`src/rtl/mem_ctrl.sv`:
```
// rtl/mem_ctrl.sv - byte-serial RAM port arbiter/sequencer for IF and MEM requesters
//
// Purpose: accepts word-level transactions from instruction fetch (IF) and the
// load/store stage (MEM), runs each as a byte-serial access on a single
// byte-wide synchronous RAM port, and returns assembled little-endian data
// with a one-cycle done pulse.
//
// Ports:
//   clk, rst                 clock, asynchronous active-low reset
//   if_req/if_addr/if_flush  IF fetch request (4-byte read) and branch flush
//   if_done/if_data          IF completion pulse and fetched word
//   mem_req/mem_wr/mem_addr  MEM request, direction, byte address
//   mem_len/mem_wdata        MEM byte count (1, 2, else 4) and store data
//   mem_done/mem_rdata       MEM completion pulse and zero-extended load data
//   io_buffer_full           stalls acceptance of stores into the IO region
//   ram_din/ram_dout         RAM read data (one cycle after ram_a) / write data
//   ram_a/ram_wr             registered RAM address and write enable
//   busy                     high in any state other than IDLE
module mem_ctrl #(
  parameter int ADDR_W = 32
) (
  input  logic              clk,
  input  logic              rst,
  input  logic              if_req,
  input  logic [ADDR_W-1:0] if_addr,
  input  logic              if_flush,
  output logic              if_done,
  output logic [31:0]       if_data,
  input  logic              mem_req,
  input  logic              mem_wr,
  input  logic [ADDR_W-1:0] mem_addr,
  input  logic [2:0]        mem_len,
  input  logic [31:0]       mem_wdata,
  output logic              mem_done,
  output logic [31:0]       mem_rdata,
  input  logic              io_buffer_full,
  input  logic [7:0]        ram_din,
  output logic [7:0]        ram_dout,
  output logic [ADDR_W-1:0] ram_a,
  output logic              ram_wr,
  output logic              busy
);

  typedef enum logic [1:0] {IDLE, RD, WR, DONE} state_t;

  state_t              state_q, state_d;
  logic                owner_if_q, owner_if_d;
  logic [ADDR_W-1:0]   addr_q, addr_d;
  logic [2:0]          len_q, len_d;
  logic [2:0]          cnt_q, cnt_d;
  logic [31:0]         wdata_q, wdata_d;
  logic [31:0]         buf_q, buf_d;
  logic [ADDR_W-1:0]   ram_a_q, ram_a_d;
  logic [7:0]          ram_dout_q, ram_dout_d;
  logic                ram_wr_q, ram_wr_d;
  logic                if_done_q, if_done_d;
  logic                mem_done_q, mem_done_d;
  logic [31:0]         if_data_q, if_data_d;
  logic [31:0]         mem_rdata_q, mem_rdata_d;

  logic                mem_io_stall;
  logic                accept_mem;
  logic                accept_if;
  logic                flush_hit;
  logic [2:0]          mem_n;
  logic [2:0]          cnt_inc;
  logic [1:0]          byte_idx;
  logic [ADDR_W-1:0]   addr_next;

  // Stores into the IO region (addr[17:16]==3) wait while the IO buffer is full;
  // IF may be accepted in their place since it never writes.
  assign mem_io_stall = mem_wr && (mem_addr[17:16] == 2'b11) && io_buffer_full;
  assign accept_mem   = mem_req && !mem_io_stall;
  assign accept_if    = !accept_mem && if_req && !if_flush;
  assign mem_n        = (mem_len == 3'd1) ? 3'd1 : (mem_len == 3'd2) ? 3'd2 : 3'd4;
  assign flush_hit    = owner_if_q && if_flush;
  assign cnt_inc      = cnt_q + 3'd1;
  // Read data lags the address by two edges, so byte (cnt-1) arrives now.
  assign byte_idx     = cnt_q[1:0] - 2'd1;
  assign addr_next    = addr_q + {{(ADDR_W-3){1'b0}}, cnt_inc};

  // State register and datapath registers
  always_ff @(posedge clk or negedge rst) begin
    if (!rst) begin
      state_q     <= IDLE;
      owner_if_q  <= 1'b0;
      addr_q      <= '0;
      len_q       <= 3'd0;
      cnt_q       <= 3'd0;
      wdata_q     <= 32'd0;
      buf_q       <= 32'd0;
      ram_a_q     <= '0;
      ram_dout_q  <= 8'd0;
      ram_wr_q    <= 1'b0;
      if_done_q   <= 1'b0;
      mem_done_q  <= 1'b0;
      if_data_q   <= 32'd0;
      mem_rdata_q <= 32'd0;
    end else begin
      state_q     <= state_d;
      owner_if_q  <= owner_if_d;
      addr_q      <= addr_d;
      len_q       <= len_d;
      cnt_q       <= cnt_d;
      wdata_q     <= wdata_d;
      buf_q       <= buf_d;
      ram_a_q     <= ram_a_d;
      ram_dout_q  <= ram_dout_d;
      ram_wr_q    <= ram_wr_d;
      if_done_q   <= if_done_d;
      mem_done_q  <= mem_done_d;
      if_data_q   <= if_data_d;
      mem_rdata_q <= mem_rdata_d;
    end
  end

  // Next-state logic
  always_comb begin
    state_d = state_q;
    case (state_q)
      IDLE: begin
        if (accept_mem)     state_d = mem_wr ? WR : RD;
        else if (accept_if) state_d = RD;
      end
      RD: begin
        if (flush_hit)             state_d = IDLE;
        else if (cnt_q == len_q)   state_d = DONE;
      end
      WR: begin
        if (cnt_inc == len_q)      state_d = DONE;
      end
      DONE:    state_d = IDLE;
      default: state_d = IDLE;
    endcase
  end

  // Datapath / registered-output next values
  always_comb begin
    owner_if_d  = owner_if_q;
    addr_d      = addr_q;
    len_d       = len_q;
    cnt_d       = cnt_q;
    wdata_d     = wdata_q;
    buf_d       = buf_q;
    ram_a_d     = ram_a_q;
    ram_dout_d  = ram_dout_q;
    ram_wr_d    = 1'b0;
    if_done_d   = 1'b0;
    mem_done_d  = 1'b0;
    if_data_d   = if_data_q;
    mem_rdata_d = mem_rdata_q;
    case (state_q)
      IDLE: begin
        if (accept_mem) begin
          owner_if_d = 1'b0;
          addr_d     = mem_addr;
          len_d      = mem_n;
          cnt_d      = 3'd0;
          wdata_d    = mem_wdata;
          buf_d      = 32'd0;
          ram_a_d    = mem_addr;
          if (mem_wr) begin
            ram_dout_d = mem_wdata[7:0];
            ram_wr_d   = 1'b1;
          end
        end else if (accept_if) begin
          owner_if_d = 1'b1;
          addr_d     = if_addr;
          len_d      = 3'd4;
          cnt_d      = 3'd0;
          buf_d      = 32'd0;
          ram_a_d    = if_addr;
        end
      end
      RD: begin
        // A flush abandons the fetch; ram_a and the buffer are left untouched.
        if (!flush_hit) begin
          cnt_d = cnt_inc;
          if (cnt_inc < len_q) ram_a_d = addr_next;
          if (cnt_q != 3'd0) buf_d[8*byte_idx +: 8] = ram_din;
          if (cnt_q == len_q) begin
            if (owner_if_q) begin
              if_data_d = buf_d;
              if_done_d = 1'b1;
            end else begin
              mem_rdata_d = buf_d;
              mem_done_d  = 1'b1;
            end
          end
        end
      end
      WR: begin
        cnt_d = cnt_inc;
        if (cnt_inc == len_q) begin
          mem_done_d = 1'b1;
        end else begin
          ram_wr_d   = 1'b1;
          ram_a_d    = addr_next;
          ram_dout_d = wdata_q[8*cnt_inc[1:0] +: 8];
        end
      end
      default: ;
    endcase
  end

  // Output logic
  assign busy      = (state_q != IDLE);
  assign if_done   = if_done_q;
  assign if_data   = if_data_q;
  assign mem_done  = mem_done_q;
  assign mem_rdata = mem_rdata_q;
  assign ram_a     = ram_a_q;
  assign ram_dout  = ram_dout_q;
  assign ram_wr    = ram_wr_q;

endmodule

```
`config.mk`:
```
export PLATFORM = ihp-sg13g2
export DESIGN_NAME = mem_ctrl
export DESIGN_NICKNAME = d
export VERILOG_FILES = /design/src/rtl/mem_ctrl.sv
export SDC_FILE = /design/constraint.sdc
export NUM_CORES = 1
export LEC_CHECK = 0
export BUFFER_PORTS_ARGS = -buffer_cell sg13g2_buf_2
export CAP_MARGIN = 20
export CORE_MARGIN = 20
export CORE_UTILIZATION = 60
export CTS_CLUSTER_SIZE = 8
export DETAILED_ROUTE_END_ITERATION = 10
export GPL_TIMING_DRIVEN = 0
export PLACE_DENSITY = 0.88
export SYNTH_ARGS = -nofsm -noshare
export SYNTH_HDL_FRONTEND = slang
export SYNTH_SLANG_ARGS = --single-unit
export TNS_END_PERCENT = 10
```
`constraint.sdc`:
```
create_clock -name clk -period 3.2 [get_ports clk]
set_input_delay 0.64 -clock clk [delete_from_list [all_inputs] [get_ports clk]]
set_output_delay 0.64 -clock clk [all_outputs]
set_load 0.005 [all_outputs]
```
==> run_results.csv, run 1 <==
group,metric,value,unit
run_status,result_of_the_run,"finished clean",
layout,most-common-layout-cells,"buf_2 (234), dfrbpq_1 (212), mux2_1 (178)",
detailed_routing,drt-initial-drc-count,402,
die,boundaryPins,222,
critical_path,crit_type,"register to register",
critical_path,critical_path.max_stage_delay,0.27,ns
yosys,synthesized_area_divided_by_synthesized_cell_count,20.39,µm²
timing,max_slew_margin,83.18,%
timing,fin_setup_tns,0,ns
critical_path,critical_path.n_buffers_inverters,6,
die,initial_core_util,61.08,%
timing,timing_hold_violations_final,0,
detailed_routing,vias,8136,
clocking,ctsLongestPathBuffers,3,
timing,timing.final.crit_share,69.66,%
clocking,htree_num_levels,2,
yosys,synth-warning-count,1,
detailed_routing,route.layer.metal2.wl,22050,µm
global_routing,pin_count_of_the_biggest_net_entering_global_routing,9,
global_routing,grt_antenna_before_repair,0,
die,fp-row-count,46,
timing,grt_setup_unrepaired,"false",
job,max-cap-violations,0,
detailed_routing,metal3WireLength,18880,µm
global_routing,grt_first_pass_wirelength,63730,µm
yosys,synth_area,18760,µm²
timing,fmax,448.6,MHz
critical_path,cp_data_required_time,3.38,ns
power_and_ir_drop,p_leak,0.6859,µW
detailed_routing,ant_nets,0,
detailed_routing,vias_per_cell,6.524,
min_path,holdCritPathClass,"register to register",
layout,n_antenna_cell,0,
timing,fanout_violations,0,
global_routing,grt_util_all_layers,11.70,%
die,die-area,47010,µm²
critical_path,worst-endpoint-arrival,2.41,ns
place,gpl.final_weighted_congestion,0.5889,
yosys,ys_seq_area_share,55.37,%
clocking,cts.hold.buffers_added,0,
timing,finClkSkew,0.01643,ns
critical_path,end_kind,"register",
detailed_routing,wl,42640,µm
critical_path,critPathMaxFanout,8,
clocking,worstSkewPairLatency,0.30,ns
detailed_routing,route.metal4.wl,1706,µm
detailed_routing,post-route-drc-count,0,
layout,final_cell_count_no_fill,1247,
power_and_ir_drop,power_density_cells,480.4,nW/µm²
clocking,cts.sinks,212,
clocking,cts_inserted_buffers,32,
power_and_ir_drop,ir_worst_vdd,7376,µV
place,place_worst_setup_slack,0.7392,ns
timing,post-route-worst-setup-slack,0.9708,ns
yosys,syn_inst,920,
layout,finish.utilization,73.81,%
yosys,ys.flop_type,"dfrbpq_1",
clocking,cts.repair_timing.setup_buffer_count,0,
critical_path,cp_cell_sequence,"buf_8 -> buf_1 -> nor2b_1 -> nor3_1 -> a22oi_1 -> nor2b_1 -> or3_1 -> buf_8 -> buf_1 -> buf_8 -> buf_1 -> mux2_1",
layout,nets,1361,
timing,setup_viol_count_final,0,
yosys,post_synthesis_register_bit_count,212,
detailed_routing,detail_route.wl_per_cell,34.19,µm
layout,mostFrequentLayoutCell,"buf_2",
timing,timing_worst_slew_pin_value,0.4218,ns
detailed_routing,first_pass_iters,5,
die,die_x,216.8,µm
clocking,tritoncts,"built",
layout,layout_overhead_on_the_synthesized_area,20.85,%
critical_path,worst_setup_path_start_kind,"register",
place,place_hpwl,33070,µm
yosys,syn-num-nets,1034,
critical_path,crit_path_top_delay_cell,"buf_1",
timing,period_needed,2.229,ns
clocking,clk_transition_reported_paths,0.03,ns
place,place_inst,1213,
critical_path,timing.critical_path.max_delay_family,"buffers and inverters",
die,coreArea,30710,µm²
die,n_tap_cell,0,
place,numPortBuffers,213,
layout,layout-drive-gt1-share,23.58,%
yosys,yosys.cell_types.count,34,
clocking,clock-root-buffer,"buf_8",
global_routing,number_of_global_route_vias_before_repair,8314,
global_routing,global_route.overflow_total,0,
clocking,cts_resized,0,
die,chipHeight,216.8,µm
timing,timing_max_transition_violations_final,0,
[area by class of cell]
type	count	area, µm²
flip-flops and latches	212	10390
fillers	1267	8043
multi-input cells	581	7305
repair buffers	293	2513
clock buffers	33	1388
plain buffers	71	763.9
inverters	56	304.8
clock inverters	1	10.89
[cell usage after synthesis, types with 2 or more instances]
cell type | number | share of area (%)
buf_8 | 8 | 1.0
a21o_1 | 9 | 0.61
nand2_1 | 69 | 2.7
nand2b_1 | 4 | 0.19
nor3_1 | 6 | 0.29
and2_1 | 17 | 0.82
mux4_1 | 8 | 1.6
and3_1 | 2 | 0.14
nand4_1 | 10 | 0.58
buf_2 | 21 | 1.0
dfrbpq_1 | 212 | 55
o21ai_1 | 61 | 3.0
nand3_1 | 18 | 0.87
a21oi_2 | 2 | 0.15
a22oi_1 | 37 | 2.1
or2_1 | 4 | 0.19
nor2b_1 | 19 | 0.92
nor3_2 | 2 | 0.17
or3_1 | 2 | 0.14
and4_1 | 3 | 0.23
a21oi_1 | 47 | 2.3
nor2_1 | 42 | 1.6
mux2_1 | 178 | 17
xnor2_1 | 16 | 1.2
buf_1 | 31 | 1.2
a221oi_1 | 4 | 0.31
xor2_1 | 14 | 1.1
nor4_1 | 3 | 0.17
buf_4 | 11 | 0.85
inv_1 | 56 | 1.6
[kinds of logic after synthesis]
kind of cell / Yosys count / synth area share, %
simple gates: 205 / 9.334
buf+inv: 127 / 5.697
mux: 186 / 18.84
flops: 212 / 55.37
xor+xnor: 30 / 2.321
compound gates: 160 / 8.437
[report_power, final]
group	total, µW	switching (µW)	internal (µW)
clock	2130	752	1380
sequential	5500	423	5070
combinational	3260	1630	1630
[path summary, 6_finish.rpt]
path	from	end	slack, ns	cells after the start
worst max-delay path	cnt_q[1]	ram_a[10]	0.97	12
worst min-delay path	ram_dout[3]	ram_dout[3]	0.28	2
worst max register to register	cnt_q[1]	ram_a[10]	0.97	12
worst min register to register	ram_dout[3]	ram_dout[3]	0.28	2
max in group asynchronous	rst	if_data[29]	1.66	6
min in group asynchronous	rst	mem_rdata[22]	0.88	3
[worst reg2reg max path: stages, from the launching register on]
cell	delay (ns)
dfrbpq_1	0.23
buf_8	0.10
buf_1	0.15
nor2b_1	0.08
nor3_1	0.13
a22oi_1	0.15
nor2b_1	0.16
or3_1	0.16
buf_8	0.08
buf_1	0.22
buf_8	0.15
buf_1	0.27
mux2_1	0.24
[registers in the layout, indices dropped and copies added (netlist names), 8 cells and up]
signal / cells
ram_dout: 8
buf_q: 32
if_data: 32
addr_q: 32
ram_a: 32
wdata_q: 32
mem_rdata: 32
[per-stage QoR]
step           hold slack, ns  cell area (µm²)  total power, µW
6_report               0.2787            22670            10890
5_1_grt                0.2943            22670            11340
4_1_cts                0.2823            22670            10880
3_5_place_dp           0.2749            21270             8727
3_3_place_gp           0.2705            20690             8477
2_1_floorplan          0.2699            18760             7471
[metal layers]
layer | track usage, % | up-vias | part of all wire [%]
Metal3 | 18.30 | 229 | 44
Metal4 | 0.5045 | 0 | 4.0
Metal2 | 29.24 | 3882 | 52
Metal1 | - | 4025 | -
Metal5 | 0 | - | 0
Note: power is estimated with default switching activity, not from simulation.
==> run 2, diff against run 1 <==
- CORE_UTILIZATION: 60 -> 50
- PLACE_DENSITY: 0.88 -> 0.78
- clock period: 3.2 -> 1.85 ns (I/O delays scaled with it)
==> run_results.csv, run 2 (synthesis gave the netlist of run 1 again) <==
group,metric,value,unit
layout,layout_overhead_on_the_synthesized_area,21.40,%
die,fp-row-count,50,
critical_path,critical_path.n_buffers_inverters,5,
place,gpl.final_weighted_congestion,0.5631,
detailed_routing,vias_per_cell,6.301,
critical_path,worst_r2r_endpoint,"ram_a[12]",
die,initial_core_util,51.31,%
power_and_ir_drop,share_seq_of_total_power,50.2,%
clocking,clock-root-buffer,"buf_8",
timing,timing_worst_slew_pin_value,0.4410,ns
layout,multiInputGateArea,7319,µm²
critical_path,worst-endpoint-arrival,1.95,ns
run_status,result_of_the_run,"finished clean",
clocking,tritoncts,"built",
detailed_routing,drt-initial-drc-count,455,
power_and_ir_drop,p_leak,1.040,µW
timing,setup_viol_count_final,0,
global_routing,global_route.overflow_total,0,
layout,nets,1365,
global_routing,grt_antenna_before_repair,0,
critical_path,end_kind,"register",
job,max-cap-violations,0,
clocking,cts_inserted_buffers,32,
timing,timing.final.crit_share,94.99,%
place,numPortBuffers,213,
power_and_ir_drop,power.share.combinational,30.2,%
timing,timing_hold_violations_final,0,
die,boundaryPins,222,
critical_path,cp_cell_sequence,"buf_8 -> buf_2 -> a21oi_2 -> a221oi_1 -> buf_2 -> and2_1 -> buf_8 -> buf_2 -> nand4_1 -> xor2_1 -> a21oi_2 -> mux2_1",
place,place_inst,1211,
power_and_ir_drop,switching_power,4804,µW
timing,finClkSkew,0.01387,ns
layout,most-common-layout-cells,"buf_2 (243), dfrbpq_1 (212), mux2_1 (178)",
critical_path,timing.critical_path.max_delay_family,"buffers and inverters",
critical_path,ff2ff_path_depth,12,
timing,grt_setup_unrepaired,"false",
critical_path,worst_setup_path_start_kind,"register",
detailed_routing,ant_nets,0,
place,post_dp_cell_area,21260,µm²
critical_path,crit_type,"register to register",
critical_path,setup.reg_to_reg.worst_slack,0.09,ns
place,place_hpwl,32900,µm
detailed_routing,wl,42070,µm
min_path,hold_worst_path_end,"wdata_q[26]",
power_and_ir_drop,ir_worst_vdd,11290,µV
die,chipHeight,233.7,µm
detailed_routing,first_pass_iters,4,
clocking,cts.sinks,212,
power_and_ir_drop,fraction_of_power_spent_switching_nets,25.46,%
global_routing,number_of_global_route_vias_before_repair,8208,
detailed_routing,vias,7882,
critical_path,crit_path_top_delay_cell,"dfrbpq_1",
global_routing,grt_util_all_layers,9.874,%
layout,n_antenna_cell,0,
timing,fanout_violations,0,
layout,layout.cell_area.non_filler,22770,µm²
clocking,cts.hold.buffers_added,0,
layout,mostFrequentLayoutCell,"buf_2",
layout,layout-drive-gt1-share,24.94,%
die,die_x,233.7,µm
timing,timing_max_transition_violations_final,0,
layout,fillCellCount,1747,
global_routing,pin_count_of_the_biggest_net_entering_global_routing,9,
clocking,ctsLongestPathBuffers,3,
power_and_ir_drop,power_density_cells,828.4,nW/µm²
critical_path,critPathMaxFanout,8,
min_path,hp-start,"mem_wdata[26]",
power_and_ir_drop,p_int,14060,µW
timing,fmax,569.1,MHz
min_path,hold_depth,2,
min_path,holdCritPathClass,"input pin to register",
detailed_routing,detail_route.wl_per_cell,33.63,µm
timing,max_slew_margin,82.41,%
die,n_tap_cell,0,
global_routing,grt_first_pass_wirelength,61780,µm
critical_path,cp_data_required_time,2.04,ns
layout,final_cell_count_no_fill,1251,
clocking,worstSkewPairLatency,0.30,ns
critical_path,critical_path.max_stage_delay,0.23,ns
layout,finish.utilization,62.29,%
timing,period_needed,1.757,ns
power_and_ir_drop,clock_power_share,19.5,%
die,coreArea,36560,µm²
die,die-area,54610,µm²
detailed_routing,post-route-drc-count,0,
critical_path,critPathMostFrequentCell,"buf_2",
layout,seq_area,10390,µm²
power_and_ir_drop,totalPowerFinal,18870,µW
critical_path,r2r_start,"cnt_q[2]",
clocking,clk_transition_reported_paths,0.03,ns
clocking,htree_num_levels,2,
run 2: changes by cell type in the layout (fill, tap and decap cells not counted), sizes merged:
cell	delta
buf	+4
run 2: how the worst max path moves through the flow:
stage,slack (ns),start,cells past startpoint,end
floorplan,0.48,mem_addr[16],8,ram_a[23]
global placement,-1.32,rst,1,wdata_q[14]
detailed placement,-0.39,mem_wr,11,ram_a[16]
CTS,0.01,cnt_q[2],12,ram_a[12]
global route,0.009,cnt_q[0],12,ram_a[16]
finish,0.09,cnt_q[2],12,ram_a[12]
run 2: metal layers:
layer   vias up  routed length, µm  track usage, %
Metal3      154              18690           15.66
Metal5        -                  0               0
Metal1     4024                  -               -
Metal2     3704              22390           24.83
Metal4        0                981               0
run 2: through the flow:
stage | hold WS, ns | TNS [ns] | setup slack (ns)
6_report | 0.2610 | 0 | 0.09273
5_1_grt | 0.2367 | 0 | 0.009417
2_1_floorplan | 0.2699 | 0 | 0.4757
4_1_cts | 0.2381 | 0 | 0.01486
3_5_place_dp | 0.2753 | -9.386 | -0.3913
3_3_place_gp | 0.2720 | -257.09 | -1.321
run 2: power by group through the flow:
stage / Clock (µW) / Combinational [µW] / Sequential, µW
2_1_floorplan: 0 / 3580 / 9350
3_3_place_gp: 0 / 5230 / 9510
3_5_place_dp: 0 / 5560 / 9520
4_1_cts: 3710 / 5640 / 9480
5_1_grt: 3850 / 6200 / 9620
6_report: 3690 / 5700 / 9480
run 2: area by class of cell:
type / count / share of cell area, %
multi-input combinational: 581 / 32.14
clock buffer: 33 / 6.095
clock inverter: 1 / 0.04780
inverter: 56 / 1.338
buffer: 71 / 3.378
timing repair buffer: 297 / 11.40
sequential: 212 / 45.60
run 2: what timing repair did:
item	4_1_cts	5_1_grt
pin swaps	2	5
setup buffers	1	5
setup endpoints to repair	68	75
gates resized for setup	14	9
hold endpoints to repair	0	0
run 2: worst register-to-register path: cells and delay by family (launching register included):
kind                   cells  stage delay [ns]
AO/OA/AOI/OAI              3             0.31
XOR/XNOR                   1             0.15
buffers and inverters      5             0.54
flip-flops                 1             0.23
multiplexers               1             0.10
AND/OR/NAND/NOR            2             0.31
==> run 3, diff against run 2 <==
- CORE_ASPECT_RATIO: not set -> 0.7
==> run_results.csv, run 3 (synthesis gave the netlist of run 1 again) <==
group,metric,value,unit
run_status,result_of_the_run,"finished clean",
timing,holdWs,0.2631,ns
power_and_ir_drop,p_leak,1.033,µW
layout,most-common-layout-cells,"buf_2 (247), dfrbpq_1 (210), mux2_1 (178)",
critical_path,worst-endpoint-arrival,1.90,ns
timing,timing_worst_slew_pin_value,0.4347,ns
layout,n_antenna_cell,0,
detailed_routing,vias,7770,
timing,setup_viol_count_final,0,
timing,timing.final.crit_share,93.11,%
global_routing,number_of_global_route_vias_before_repair,8428,
die,coreArea,36650,µm²
critical_path,r2r_start,"cnt_q[0]",
critical_path,cp_data_required_time,2.03,ns
timing,timing_max_transition_violations_final,0,
die,fp-row-count,42,
detailed_routing,highest-signal-layer,"Metal4",
job,max-cap-violations,0,
critical_path,end_kind,"register",
timing,finClkSkew,0.006367,ns
detailed_routing,route.layer.metal2.wl,21210,µm
detailed_routing,detail_route.wl_per_cell,35.58,µm
place,place_hpwl,35710,µm
detailed_routing,metal3WireLength,22290,µm
detailed_routing,route.metal4.wl,906,µm
detailed_routing,drt-initial-drc-count,332,
clocking,cts.sinks,212,
critical_path,critical_path.max_stage_delay,0.21,ns
global_routing,grt_antenna_before_repair,0,
die,die-area,54860,µm²
timing,fmax,580.6,MHz
critical_path,worst_setup_path_start_kind,"register",
detailed_routing,ant_nets,0,
power_and_ir_drop,ir_worst_vdd,12260,µV
timing,period_needed,1.722,ns
power_and_ir_drop,power_density_cells,835.9,nW/µm²
die,boundaryPins,222,
global_routing,grt_util_all_layers,10.38,%
layout,mostFrequentLayoutCell,"buf_2",
place,numPortBuffers,213,
layout,fillCellCount,1828,
layout,nets,1362,
timing,timing_hold_violations_final,0,
min_path,holdCritPathClass,"input pin to register",
clocking,ctsLongestPathBuffers,3,
global_routing,global_route.overflow_total,0,
global_routing,grt_first_pass_wirelength,65480,µm
detailed_routing,vias_per_cell,6.226,
clocking,tritoncts,"built",
clocking,clk_transition_reported_paths,0.03,ns
critical_path,cp_cell_sequence,"buf_4 -> buf_4 -> nand2b_2 -> a221oi_1 -> a22oi_1 -> nor2_1 -> or3_1 -> buf_8 -> buf_4 -> buf_4 -> buf_2 -> mux2_1",
clocking,cts_inserted_buffers,32,
die,die_x,271.5,µm
place,gpl.final_weighted_congestion,0.5722,
clocking,worstSkewPairLatency,0.30,ns
detailed_routing,post-route-drc-count,0,
critical_path,crit_path_top_delay_cell,"dfrbpq_1",
die,chipHeight,202.1,µm
global_routing,pin_count_of_the_biggest_net_entering_global_routing,9,
clocking,cts.hold.buffers_added,0,
layout,multiInputGateArea,7325,µm²
layout,layout_overhead_on_the_synthesized_area,21.30,%
layout,layout-drive-gt1-share,25.40,%
timing,max_slew_margin,82.66,%
detailed_routing,first_pass_iters,4,
timing,fin_setup_tns,0,ns
layout,seq_area,10390,µm²
die,n_tap_cell,0,
timing,grt_setup_unrepaired,"false",
critical_path,crit_type,"register to register",
min_path,hp-start,"mem_wdata[26]",
critical_path,critPathMaxFanout,8,
critical_path,crit_path_start,"cnt_q[0]",
timing,fanout_violations,0,
detailed_routing,wl,44400,µm
die,initial_core_util,51.18,%
clocking,htree_num_levels,2,
critical_path,critPathMostFrequentCell,"buf_4",
clocking,clock-root-buffer,"buf_8",
-- run 3: changes by cell type in the layout (fill, tap and decap cells not counted), moves of 2 or more --
| cell | previous run | this run |
|---|---|---|
| buf_1 | 100 | 95 |
| buf_2 | 243 | 247 |
| buf_4 | 17 | 15 |
| dfrbpq_1 | 212 | 210 |
| dfrbpq_2 | 0 | 2 |
-- run 3: final timing paths --
| kind | end | depth (start not counted) | slack [ns] |
|---|---|---|---|
| min in group asynchronous | if_data[16] | 3 | 0.61 |
| worst max-delay path | ram_a[23] | 12 | 0.13 |
| max in group asynchronous | mem_rdata[13] | 5 | 0.55 |
| worst min register to register | ram_a[0] | 2 | 0.28 |
| worst max register to register | ram_a[23] | 12 | 0.13 |
| worst min-delay path | wdata_q[26] | 2 | 0.26 |
-- run 3: critical path: cells and delay by family (launching register included) --
kind	cells	cell delay, ns
and+or+nand+nor	3	0.27
muxes	1	0.18
buffers and inverters	6	0.72
AOI/OAI and AO/OA	2	0.22
DFF	1	0.21
-- run 3: timing repair --
action | in CTS | in global routing
setup endpoints to repair | 70 | 81
pin swaps | 2 | 3
setup buffers | 0 | 4
resized for setup | 15 | 12
-- run 3: area by class of cell --
cell class              instances  area share, %
inverters                      56          1.340
clock buffers                  33          6.100
multi-input cells             581          32.19
repair buffers                294          11.28
flip-flops and latches        212          45.66
clock inverters                 1        0.04784
plain buffers                  71          3.381
-- run 3: where the power goes --
| part | switching, µW | total (µW) | internal, µW |
|---|---|---|---|
| registers | 740 | 9520 | 8780 |
| logic | 2910 | 5800 | 2900 |
| clock network | 1310 | 3700 | 2390 |
-- run 3: metrics by stage --
step	setup WS, ns	total power [µW]	util, %	std cells	instance area, µm²
6_report	0.1275	19020	62.08	1248	22750
5_1_grt	0.01671	19820	62.08	1248	22750
4_1_cts	0.01674	18960	61.89	1244	22690
3_5_place_dp	-0.4407	15210	57.97	1210	21250
3_3_place_gp	-1.320	14820	56.45	1133	20690
2_1_floorplan	0.4757	12920	-	920	18760
-- run 3: routing by layer --
metal | global-route usage (%) | vias to the layer above
Metal2 | 22.92 | 3614
Metal1 | - | 4009
Metal5 | 0 | -
Metal4 | 0.05447 | 0
Metal3 | 18.86 | 147
